File: src/rtl/csa16_pkg.sv
// rtl/csa16_pkg.sv - shared widths, types and full-adder helper for the csa16 carry-select adder
package csa16_pkg;

    localparam int CSA_W   = 16;
    localparam int BLK_W   = 4;
    localparam int NUM_BLK = CSA_W / BLK_W;

    typedef logic [CSA_W-1:0] csa_word_t;
    typedef logic [BLK_W-1:0] csa_blk_t;

    // Returns {carry_out, sum} of a single-bit full adder.
    function automatic logic [1:0] fa(input logic x, input logic y, input logic ci);
        fa = {(x & y) | (ci & (x ^ y)), x ^ y ^ ci};
    endfunction

endpackage

File: src/rtl/csa16_rca4.sv
// rtl/csa16_rca4.sv - 4-bit ripple-carry adder built from per-bit full adders
module csa16_rca4
    import csa16_pkg::*;
(
    input  logic [3:0] a,
    input  logic [3:0] b,
    input  logic       ci,
    output logic [3:0] s,
    output logic       co
);

    logic c1, c2, c3;

    assign {c1, s[0]} = fa(a[0], b[0], ci);
    assign {c2, s[1]} = fa(a[1], b[1], c1);
    assign {c3, s[2]} = fa(a[2], b[2], c2);
    assign {co, s[3]} = fa(a[3], b[3], c3);

endmodule

File: src/rtl/csa16_ins.sv
// rtl/csa16_ins.sv - 16-bit registered carry-select adder; CSA16_OVF_EN adds the signed overflow output
module csa16_ins
    import csa16_pkg::*;
(
    input  logic      clk,
    input  logic      rst_n,
    input  csa_word_t a,
    input  csa_word_t b,
    input  logic      cin,
    output csa_word_t sum,
    output logic      cout
`ifdef CSA16_OVF_EN
    ,
    output logic      ovf
`endif
);

    csa_blk_t  s_blk0;
    logic      co_blk0;
    csa_blk_t  s_c0 [1:NUM_BLK-1];
    csa_blk_t  s_c1 [1:NUM_BLK-1];
    logic      co_c0 [1:NUM_BLK-1];
    logic      co_c1 [1:NUM_BLK-1];
    csa_word_t sum_c;
    logic      cout_c;

    for (genvar k = 0; k < NUM_BLK; k++) begin : g_blk
        if (k == 0) begin : g_base
            csa16_rca4 u_rca (
                .a  (a[BLK_W-1:0]),
                .b  (b[BLK_W-1:0]),
                .ci (cin),
                .s  (s_blk0),
                .co (co_blk0)
            );
        end else begin : g_pair
            // Both carry-in cases are resolved in parallel; only the select ripples.
            csa16_rca4 u_rca0 (
                .a  (a[k*BLK_W +: BLK_W]),
                .b  (b[k*BLK_W +: BLK_W]),
                .ci (1'b0),
                .s  (s_c0[k]),
                .co (co_c0[k])
            );
            csa16_rca4 u_rca1 (
                .a  (a[k*BLK_W +: BLK_W]),
                .b  (b[k*BLK_W +: BLK_W]),
                .ci (1'b1),
                .s  (s_c1[k]),
                .co (co_c1[k])
            );
        end
    end

    always_comb begin
        logic sel;
        sum_c             = '0;
        sum_c[BLK_W-1:0]  = s_blk0;
        sel               = co_blk0;
        for (int k = 1; k < NUM_BLK; k++) begin
            sum_c[k*BLK_W +: BLK_W] = sel ? s_c1[k] : s_c0[k];
            sel                     = sel ? co_c1[k] : co_c0[k];
        end
        cout_c = sel;
    end

`ifdef CSA16_OVF_EN
    logic ovf_c;
    // Carry into bit 15 is recovered from its sum bit rather than tapping the block-3 adder.
    assign ovf_c = (a[CSA_W-1] ^ b[CSA_W-1] ^ sum_c[CSA_W-1]) ^ cout_c;
`endif

    always_ff @(posedge clk or negedge rst_n) begin
        if (!rst_n) begin
            sum  <= '0;
            cout <= 1'b0;
`ifdef CSA16_OVF_EN
            ovf  <= 1'b0;
`endif
        end else begin
            sum  <= sum_c;
            cout <= cout_c;
`ifdef CSA16_OVF_EN
            ovf  <= ovf_c;
`endif
        end
    end

endmodule

File: config.mk
export PLATFORM = asap7
export DESIGN_NAME = csa16_ins
export DESIGN_NICKNAME = d
export VERILOG_FILES = /design/src/rtl/csa16_pkg.sv /design/src/rtl/csa16_rca4.sv /design/src/rtl/csa16_ins.sv
export SDC_FILE = /design/constraint.sdc
export NUM_CORES = 1
export LEC_CHECK = 0
export ABC_CLOCK_PERIOD_IN_PS = 550
export BUFFER_PORTS_ARGS = -buffer_cell BUFx2_ASAP7_75t_R
export CAP_MARGIN = 30
export CORE_MARGIN = 3
export CORE_UTILIZATION = 40
export CORNER = BC
export CTS_BUF_LIST = BUFx8_ASAP7_75t_R
export CTS_CLUSTER_SIZE = 12
export DETAILED_ROUTE_END_ITERATION = 10
export PLACE_DENSITY = 0.72
export SKIP_CTS_REPAIR_TIMING = 1
export SLEW_MARGIN = 5
export SYNTH_ARGS = -nofsm -noshare
export SYNTH_HDL_FRONTEND = slang
export SYNTH_SLANG_ARGS = --single-unit
File: constraint.sdc
# times in ps, capacitances in fF
create_clock -name clk -period 550 [get_ports clk]
set_input_delay 27.5 -clock clk [delete_from_list [all_inputs] [get_ports clk]]
set_output_delay 27.5 -clock clk [all_outputs]
set_load 0.5 [all_outputs]
==> impl_summary.txt, run 1 <==
----------------------------------------------------
[GRT]
  Largest net degree at the start of global routing ... 18
  Global-route wire length before repair ... 475 um
  GRT Overall Usage ... 0.0298
  Remaining global-route overflow ... 0
  Via count of the first global-routing pass ... 980

[Die]
  Floorplan die area ... 134 um2
  Initial cell density of the core ... 0.441
  Vertical extent of the die ... 11.6 um
  Placeable core region ... 28.3 um2
  Chip width ... 11.6 um
  IO Pins ... 52
  Site Rows ... 19

[Cells and area]
  Area overhead of the layout relative to synthesis ... 50.2%
  Post-route insts no fill ... 194
  # nets final ... 205
  Share of final-layout standard cells stronger than drive strength 1 ... 0.385
  Number of antenna cells inserted ... 0
  Fillers ... 171

[Placed design]
  Count of placed standard cells including taps ... 188
  Port-buffer cells ... 51
  Routability congestion estimate ... 0.480
  HPWL after detailed placement ... 308 um

[Drt]
  Detailed-route wire length ... 316 um
  First-pass iteration count of the detailed router ... 2
  Count of unresolved DRC violations after routing ... 0
  Via/cell ratio ... 4.12
  ANT nets after route ... 0
  Detailed Route Iter0 Violations ... 9
  Drt wl/cell ... 1.63 um
  Total via count in the routed design ... 799

[STA]
  Final setup fails ... 0
  Tightest slew margin relative to the limit ... 0.834
  Worst-margin pin slew ... 53.0 ps
  Final TNS setup ... 0 ps
  Shortest period the worst path allows ... 501 ps
  FMAX ... 2.00 GHz
  Pins Over Slew Limit ... 0
  Endpoints failing hold ... 0
  Portion of the clock cycle consumed by the worst path in the final layout ... 0.911
  Unrepaired setup endpoints after global routing ... no

[Run]
  Max capacitance violation total ... 0

[Worst setup path]
  Kind of end point of the critical path ... flip-flop
  Largest stage delay on the critical path ... 31 ps
  Biggest fanout along the worst timing path ... 2
  Worst EP arrival ... 520 ps
  Crit Path Category ... primary input to flip-flop
  Kind of launch point of the worst setup path ... primary input
  Critical path's slowest cell ... FAx1
  Worst EP required ... 570 ps

[Logic synthesis]
  Average size of a mapped cell ... 0.150 um2
  Sequential fraction of the synthesis area ... 0.517
  Largest cells by area after synthesis ... DFFASRHQNx1, FAx1, INVx1
  Count of warnings emitted by yosys ... 1
  Share of Yosys cell area claimed by the top area cell type ... 0.517
  Netlist Area Pre-Place ... 12.5 um2
  #FFs+latches synth ... 17
  Distinct cell type count after synthesis ... 7
  Cells after synthesis ... 83
  Dominant cell type by area after synthesis ... DFFASRHQNx1

[Clocking]
  Clock root cell ... BUFx8
  Clock net sink count ... 17
  TritonCTS buffer count ... 3
  H-Tree Level Count ... 1
  Clock-pin slew reported for the worst setup and hold paths after clock tree synthesis ... 10 ps
  Clock Tree Buf Depth ... 2
  Clock tree from TritonCTS ... built

[Hold path]
  Worst Hold Class ... primary input to flip-flop

[Power and ir drop]
  Maximum vdd drop ... 3140 uV
  Cell leakage power ... 8.74 nW
  Power density of the placed cells ... 7520 nW/um2

[Outcome]
  Result of the run ... finished clean

----------------------------------------------------
final timing paths:
path | cells after the start | startpoint | end
setup / recovery | 30 | b[0] | sum[15]
max in group asynchronous | 2 | rst_n | sum[11]
hold / removal | 2 | a[12] | sum[12]
min in group asynchronous | 2 | rst_n | sum[3]
routing by layer:
metal  up-vias  wire length, um  global-route usage
M3          57              121              0.0513
M7           -                0                   0
M4          32               62              0.0282
M6           0                0                   0
M5           0               74              0.0451
M2         408               56              0.0286
M1         302                -                   -
flip-flops by register name, summed over array words and instances, names as in the netlist:
name,cells
cout,1
sum,16
metrics by stage:
stage          setup WS, ps  cell area (um2)  hold slack, ps  power [mW]   util
2_1_floorplan          54.2             13.2            10.6      0.0794      -
3_5_place_dp           8.68             18.0            34.5       0.102  0.637
6_report               49.2             18.7            1.38       0.141  0.663
4_1_cts                42.2             18.6           0.289       0.142  0.657
3_3_place_gp           23.0             18.0            34.2       0.101  0.637
5_1_grt                23.0             18.7           0.924       0.147  0.663
worst max-delay path: cells and delay by family:
| kind | cells | cell delay, ps |
|---|---|---|
| fa+ha+maj | 16 | 324 |
| buf+inv | 14 | 165 |
power breakdown:
part / switching (mW) / leakage, nW / total, mW / internal, mW
registers: 0.00256 / 2.03 / 0.0556 / 0.0531
clock network: 0.0154 / 0.489 / 0.0407 / 0.0253
logic: 0.0209 / 6.22 / 0.0444 / 0.0234
total: 0.0389 / 8.74 / 0.141 / 0.102
kinds of logic (layout without fill, tap and decap cells):
kind of cell	after synthesis	after routing	synth area share
buffers and inverters	43	100	0.151
DFF	17	17	0.517
adders and majority gates	16	16	0.244
xor gates and xnor gates	6	6	0.0842
other	1	17	0.00351
cell usage in the layout (no fill, tap or decap):
master       count
INVx2            1
INVx1           43
XOR2x1           3
DFFASRHQNx1     17
FAx1            13
MAJx2            3
BUFx2           53
BUFx8            3
TIEHIx1         17
XNOR2x1          3
layout make-up:
| cell class | instances | area, um2 | area share |
|---|---|---|---|
| clock buffers | 3 | 0.525 | 0.0280 |
| clock inverters | 1 | 0.0583 | 0.00312 |
| inverters | 43 | 1.88 | 0.100 |
| multi-input cells | 22 | 4.10 | 0.219 |
| flip-flops and latches | 17 | 6.44 | 0.344 |
| well taps | 38 | 1.11 | 0.0592 |
| tie cells | 17 | 0.744 | 0.0397 |
| repair buffers | 53 | 3.86 | 0.206 |
cell usage after synthesis:
library cell	number
DFFASRHQNx1	17
FAx1	13
INVx1	43
MAJx2	3
TIEHIx1	1
XNOR2x1	3
XOR2x1	3
Note: power is estimated with default switching activity, not from simulation.
==> run 2, diff against run 1 <==
--- a/config.mk
+++ b/config.mk
@@ -5,7 +5,7 @@
 export SDC_FILE = /design/constraint.sdc
 export NUM_CORES = 1
 export LEC_CHECK = 0
-export ABC_CLOCK_PERIOD_IN_PS = 550
+export ABC_CLOCK_PERIOD_IN_PS = 650
 export BUFFER_PORTS_ARGS = -buffer_cell BUFx2_ASAP7_75t_R
 export CAP_MARGIN = 30
 export CORE_MARGIN = 3
==> constraint.sdc (replaced) <==
# times in ps, capacitances in fF
create_clock -name clk -period 650 [get_ports clk]
set_input_delay 32.5 -clock clk [delete_from_list [all_inputs] [get_ports clk]]
set_output_delay 32.5 -clock clk [all_outputs]
set_load 0.5 [all_outputs]
==> impl_summary.txt, run 2 (same netlist as run 1, synthesis figures left out) <==
----------------------------------------------------
[Clocking]
  Clock Tree Buf Depth ... 2 (unchanged)
  H-Tree Level Count ... 1 (unchanged)
  Clock tree from TritonCTS ... built
  Clock net sink count ... 17 (unchanged)
  Clock-pin slew reported for the worst setup and hold paths after clock tree synthesis ... 10 ps (about the same)
  Clock root cell ... BUFx8
  TritonCTS buffer count ... 3 (unchanged)

[Power and ir drop]
  Cell leakage power ... 8.63 nW (-1.2%)
  Maximum vdd drop ... 2710 uV (-14%)
  Power density of the placed cells ... 6390 nW/um2 (-15%)

[STA]
  Pins Over Slew Limit ... 0 (unchanged)
  Worst-margin pin slew ... 54.6 ps (+1.63 ps)
  Setup ws final ... 147 ps (+97.7 ps)
  Final setup fails ... 0 (unchanged)
  Unrepaired setup endpoints after global routing ... no
  Endpoints failing hold ... 0 (unchanged)
  Final TNS setup ... 0 ps (unchanged)
  Portion of the clock cycle consumed by the worst path in the final layout ... 0.774
  Shortest period the worst path allows ... 503 ps
  Tightest slew margin relative to the limit ... 0.829 (-0.00509)
  FMAX ... 1.99 GHz

[GRT]
  Via count of the first global-routing pass ... 993 (+1.3%)
  Largest net degree at the start of global routing ... 18 (unchanged)
  GRT Overall Usage ... 0.0302 (+0.000406)
  Remaining global-route overflow ... 0 (unchanged)
  Global-route wire length before repair ... 481 um (+1.3%)

[Cells and area]
  Register with the most flip-flops ... sum
  Fillers ... 174 (+1.8%)
  Top Registers ... sum (16), cout (1)
  Flip-flop count of the largest register after layout ... 16 (unchanged)
  Post-layout util ... 0.657 (-0.00568)
  Area overhead of the layout relative to synthesis ... 48.9%
  Number of antenna cells inserted ... 0 (unchanged)
  # nets final ... 203 (-0.98%)
  Most common cell after layout, fill and taps aside ... BUFx2
  Most used cells in the layout excluding fill and tap cells ... BUFx2, INVx1, DFFASRHQNx1, TIEHIx1, FAx1
  Total area of multi-input combinational cells ... 4.10 um2 (unchanged)
  Post-route insts no fill ... 192 (-1.0%)
  Total area of sequential cells ... 6.44 um2 (unchanged)
  Share of final-layout standard cells stronger than drive strength 1 ... 0.370 (-0.0145)

[Die]
  Initial cell density of the core ... 0.441 (unchanged)
  Site Rows ... 19 (unchanged)
  Chip width ... 11.6 um (unchanged)
  Floorplan die area ... 134 um2 (unchanged)
  IO Pins ... 52 (unchanged)
  Vertical extent of the die ... 11.6 um (unchanged)
  Placeable core region ... 28.3 um2 (unchanged)

[Worst setup path]
  Crit Path Category ... primary input to flip-flop
  Top Family by Delay on Critical Path ... adder cells
  Worst path bufs/invs ... 14 (unchanged)
  Biggest fanout along the worst timing path ... 2 (unchanged)
  Kind of launch point of the worst setup path ... primary input
  Worst EP required ... 669 ps (+100 ps)
  Worst EP arrival ... 523 ps (+2 ps)
  Kind of end point of the critical path ... flip-flop
  Largest stage delay on the critical path ... 29 ps (-2 ps)
  Critical path's slowest cell ... FAx1

[Run]
  Max capacitance violation total ... 0 (unchanged)

[Drt]
  Total via count in the routed design ... 850 (+6.4%)
  Drt wl/cell ... 1.67 um (+2.6%)
  Detailed-route wire length ... 321 um (+1.6%)
  First-pass iteration count of the detailed router ... 2 (unchanged)
  Via/cell ratio ... 4.43 (+7.5%)
  Detailed Route Iter0 Violations ... 6 (-3)
  Count of unresolved DRC violations after routing ... 0 (unchanged)
  ANT nets after route ... 0 (unchanged)

[Placed design]
  Setup Slack @ Placement ... 109 ps (+99.9 ps)
  Count of placed standard cells including taps ... 188 (unchanged)
  Routability congestion estimate ... 0.481 (+0.17%)
  Port-buffer cells ... 51 (unchanged)
  HPWL after detailed placement ... 309 um (+0.26%)

[Hold path]
  Worst Hold Class ... primary input to asynchronous set/reset pin

[Outcome]
  Result of the run ... finished clean

----------------------------------------------------
==> run 2: changes by cell type in the layout (fill, tap and decap cells not counted), sizes merged <==
| cell | delta |
|---|---|
| BUF | -2 |
==> run 2: layout make-up <==
class | count | share of cell area
Tap cell | 38 | 0.0597
Sequential cell | 17 | 0.347
Inverter | 43 | 0.101
Clock inverter | 1 | 0.00236
Tie cell | 17 | 0.0401
Clock buffer | 3 | 0.0283
Timing Repair Buffer | 51 | 0.200
Multi-Input combinational cell | 22 | 0.221
==> run 2: per-layer routing <==
| layer | share of wire | wire length, um | up-vias | track usage |
|---|---|---|---|---|
| M4 | 0.20 | 63 | 34 | 0.0300 |
| M2 | 0.19 | 61 | 459 | 0.0324 |
| M7 | 0 | 0 | - | 0 |
| M6 | 0 | 0 | 0 | 0 |
| M3 | 0.36 | 115 | 62 | 0.0473 |
| M5 | 0.25 | 81 | 0 | 0.0465 |
| M1 | - | - | 295 | - |
==> run 2: how the worst max path moves through the flow <==
| stage | startpoint | to | slack (ps) | depth (start not counted) |
|---|---|---|---|---|
| floorplan | b[0] | sum[15] | 149 | 29 |
| global placement | b[0] | sum[15] | 119 | 30 |
| detailed placement | b[0] | sum[15] | 109 | 30 |
| CTS | b[0] | sum[15] | 142 | 30 |
| global route | b[0] | sum[15] | 118 | 30 |
| finish | b[0] | sum[15] | 147 | 30 |
==> run 2: stage by stage <==
stage,power [mW],instance area (um2),hold slack (ps)
4_1_cts,0.120,18.6,5.50
5_1_grt,0.124,18.6,5.71
3_3_place_gp,0.0854,18.0,39.4
6_report,0.119,18.6,4.62
3_5_place_dp,0.0864,18.0,39.6
2_1_floorplan,0.0671,13.2,15.6
==> run 2: report_power, final <==
part	switching [mW]	leakage, nW	internal [mW]	total [mW]
logic	0.0176	6.13	0.0196	0.0373
clock network	0.0129	0.473	0.0213	0.0342
registers	0.00223	2.03	0.0449	0.0471
==> run 3, diff against run 2 <==
--- a/config.mk
+++ b/config.mk
@@ -5,7 +5,8 @@
 export SDC_FILE = /design/constraint.sdc
 export NUM_CORES = 1
 export LEC_CHECK = 0
-export ABC_CLOCK_PERIOD_IN_PS = 650
+export ABC_AREA = 1
+export ABC_CLOCK_PERIOD_IN_PS = 480
 export BUFFER_PORTS_ARGS = -buffer_cell BUFx2_ASAP7_75t_R
 export CAP_MARGIN = 30
 export CORE_MARGIN = 3
==> constraint.sdc (replaced) <==
# times in ps, capacitances in fF
create_clock -name clk -period 480 [get_ports clk]
set_input_delay 24 -clock clk [delete_from_list [all_inputs] [get_ports clk]]
set_output_delay 24 -clock clk [all_outputs]
set_load 0.5 [all_outputs]
==> impl_summary.txt, run 3 <==
----------------------------------------------------
[Die]
  Site Rows ... 19 (unchanged)
  IO Pins ... 52 (unchanged)
  Vertical extent of the die ... 11.6 um (unchanged)
  Placeable core region ... 28.3 um2 (unchanged)
  Chip width ... 11.6 um (unchanged)
  Floorplan die area ... 134 um2 (unchanged)
  Initial cell density of the core ... 0.441 (unchanged)

[Logic synthesis]
  Count of warnings emitted by yosys ... 1 (unchanged)
  Sequential fraction of the synthesis area ... 0.517 (unchanged)
  Largest cells by area after synthesis ... DFFASRHQNx1, FAx1, INVx1
  Main synth FF type ... DFFASRHQNx1
  Most frequent cell after synthesis ... INVx1
  Most frequent cells after synthesis ... INVx1, DFFASRHQNx1, FAx1
  Netlist Area Pre-Place ... 12.5 um2 (unchanged)
  Dominant cell type by area after synthesis ... DFFASRHQNx1
  #FFs+latches synth ... 17 (unchanged)
  Distinct cell type count after synthesis ... 6 (-1)
  Share of Yosys cell area claimed by the top area cell type ... 0.517 (unchanged)
  Fraction of registers with async set or reset after synthesis ... 1.00 (unchanged)
  Cells after synthesis ... 83 (unchanged)
  Average size of a mapped cell ... 0.150 um2 (unchanged)

[STA]
  Hold_ws ... 7.19 ps (+2.58 ps)
  Final setup fails ... 0 (unchanged)
  Endpoints failing hold ... 0 (unchanged)
  Portion of the clock cycle consumed by the worst path in the final layout ... 0.964
  Pins Over Slew Limit ... 0 (unchanged)
  Shortest period the worst path allows ... 463 ps
  Worst-margin pin slew ... 52.7 ps (-1.93 ps)
  Unrepaired setup endpoints after global routing ... yes
  Setup ws final ... 17.3 ps (-129 ps)
  Tightest slew margin relative to the limit ... 0.835 (+0.00604)
  FMAX ... 2.16 GHz

[Clocking]
  Clock Tree Buf Depth ... 2 (unchanged)
  TritonCTS buffer count ... 3 (unchanged)
  Clock tree from TritonCTS ... built
  Clock net sink count ... 17 (unchanged)
  Clock-pin slew reported for the worst setup and hold paths after clock tree synthesis ... 10 ps (about the same)
  H-Tree Level Count ... 1 (unchanged)
  Clock root cell ... BUFx8

[Worst setup path]
  Worst EP required ... 499 ps (-170 ps)
  Biggest fanout along the worst timing path ... 2 (unchanged)
  Critical path's slowest cell ... FAx1
  Largest stage delay on the critical path ... 30 ps (about the same)
  Kind of end point of the critical path ... flip-flop
  Crit Path Category ... primary input to flip-flop
  Worst EP arrival ... 482 ps (-41 ps)
  Kind of launch point of the worst setup path ... primary input

[Run]
  Max capacitance violation total ... 0 (unchanged)

[Placed design]
  Routability congestion estimate ... 0.486 (+0.91%)
  Setup Slack @ Placement ... -25.9 ps (-134 ps)
  HPWL after detailed placement ... 315 um (+1.9%)
  Cell Area, Placed ... 18.2 um2 (+0.97%)
  Port-buffer cells ... 51 (unchanged)

[Power and ir drop]
  Cell leakage power ... 9.03 nW (+4.6%)
  Overall power after layout ... 161 uW (+36%)
  Power density of the placed cells ... 8480 nW/um2 (+33%)
  Maximum vdd drop ... 4000 uV (+48%)

[Hold path]
  Min-delay src ... a[0]
  Terminating pin of the worst hold path ... sum[0]
  Worst Hold Class ... primary input to flip-flop
  Worst Hold Depth ... 3

[Cells and area]
  Number of antenna cells inserted ... 0 (unchanged)
  Design area ... 19.0 um2 (+2.2%)
  Register with the most flip-flops ... sum
  Most common cell after layout, fill and taps aside ... BUFx2
  Share of final-layout standard cells stronger than drive strength 1 ... 0.382 (+0.0120)
  Top Registers ... sum (16), cout (1)
  Area overhead of the layout relative to synthesis ... 52.2%
  # nets final ... 206 (+1.5%)
  Flip-flop count of the largest register after layout ... 16 (unchanged)
  Most used cells in the layout excluding fill and tap cells ... BUFx2, INVx1, DFFASRHQNx1, TIEHIx1, FAx1

[Drt]
  Count of unresolved DRC violations after routing ... 0 (unchanged)
  Detailed-route wire length ... 327 um (+1.9%)
  Total via count in the routed design ... 828 (-2.6%)
  ANT nets after route ... 0 (unchanged)
  Drt wl/cell ... 1.68 um (+0.30%)
  Via/cell ratio ... 4.25 (-4.1%)
  First-pass iteration count of the detailed router ... 4 (+2)
  Detailed Route Iter0 Violations ... 20 (+14)

[GRT]
  Via count of the first global-routing pass ... 939 (-5.4%)
  Remaining global-route overflow ... 0 (unchanged)
  Global-route wire length before repair ... 489 um (+1.7%)
  Largest net degree at the start of global routing ... 18 (unchanged)
  GRT Overall Usage ... 0.0301 (-0.000112)

[Outcome]
  Result of the run ... finished clean

----------------------------------------------------
run 3: cell count changes after synthesis, sizes merged:
cell / previous run / this run
XOR2: 3 / 6
XNOR2: 3 / 0
run 3: area by class of cell:
cell class	instances	area [um2]
tie cells	17	0.744
repair buffers	54	4.13
clock buffers	3	0.525
multi-input cells	22	4.10
clock inverters	1	0.0437
fillers	166	9.29
well taps	38	1.11
flip-flops and latches	17	6.44
inverters	43	1.88
run 3: how the worst max path moves through the flow:
stage | slack, ps | start | endpoint
after global placement | -18 | b[0] | sum[15]
after floorplan | 6 | b[0] | sum[15]
after global routing | -12 | b[0] | sum[15]
after CTS | 7 | b[0] | sum[15]
after detailed placement | -26 | b[0] | sum[15]
final | 17 | b[0] | sum[15]
run 3: critical path: cells and delay by family:
family / cells / cell delay, ps
buffers and inverters: 14 / 163
adders and majority gates: 16 / 292
run 3: where the power goes:
part	switching, mW	internal (mW)
Combinational	0.0240	0.0277
Clock	0.0166	0.0288
Sequential	0.00298	0.0608
Total	0.0436	0.117
run 3: per-layer routing:
metal / GRT usage / up-vias / wire length (um)
M2: 0.0375 / 433 / 76
M4: 0.0315 / 27 / 67
M3: 0.0524 / 66 / 131
M5: 0.0317 / 0 / 51
M6: 0 / 0 / 0
M7: 0 / - / 0
M1: - / 302 / -
run 3: per-stage QoR:
| stage | instances | utilization | TNS, ps |
|---|---|---|---|
| after global routing | 195 | 0.671 | -12.2 |
| after CTS | 194 | 0.663 | 0 |
| after detailed placement | 190 | 0.643 | -29.2 |
| after global placement | 190 | 0.643 | -18.1 |
| final | 195 | 0.671 | 0 |
| after floorplan | 99 | - | 0 |
run 3: kinds of logic (layout without fill, tap and decap cells):
group / after synthesis / after routing / synth area share
buffers and inverters: 43 / 101 / 0.151
other: 1 / 17 / 0.00351
adders and majority gates: 16 / 16 / 0.244
xor gates and xnor gates: 6 / 6 / 0.0842
DFF: 17 / 17 / 0.517
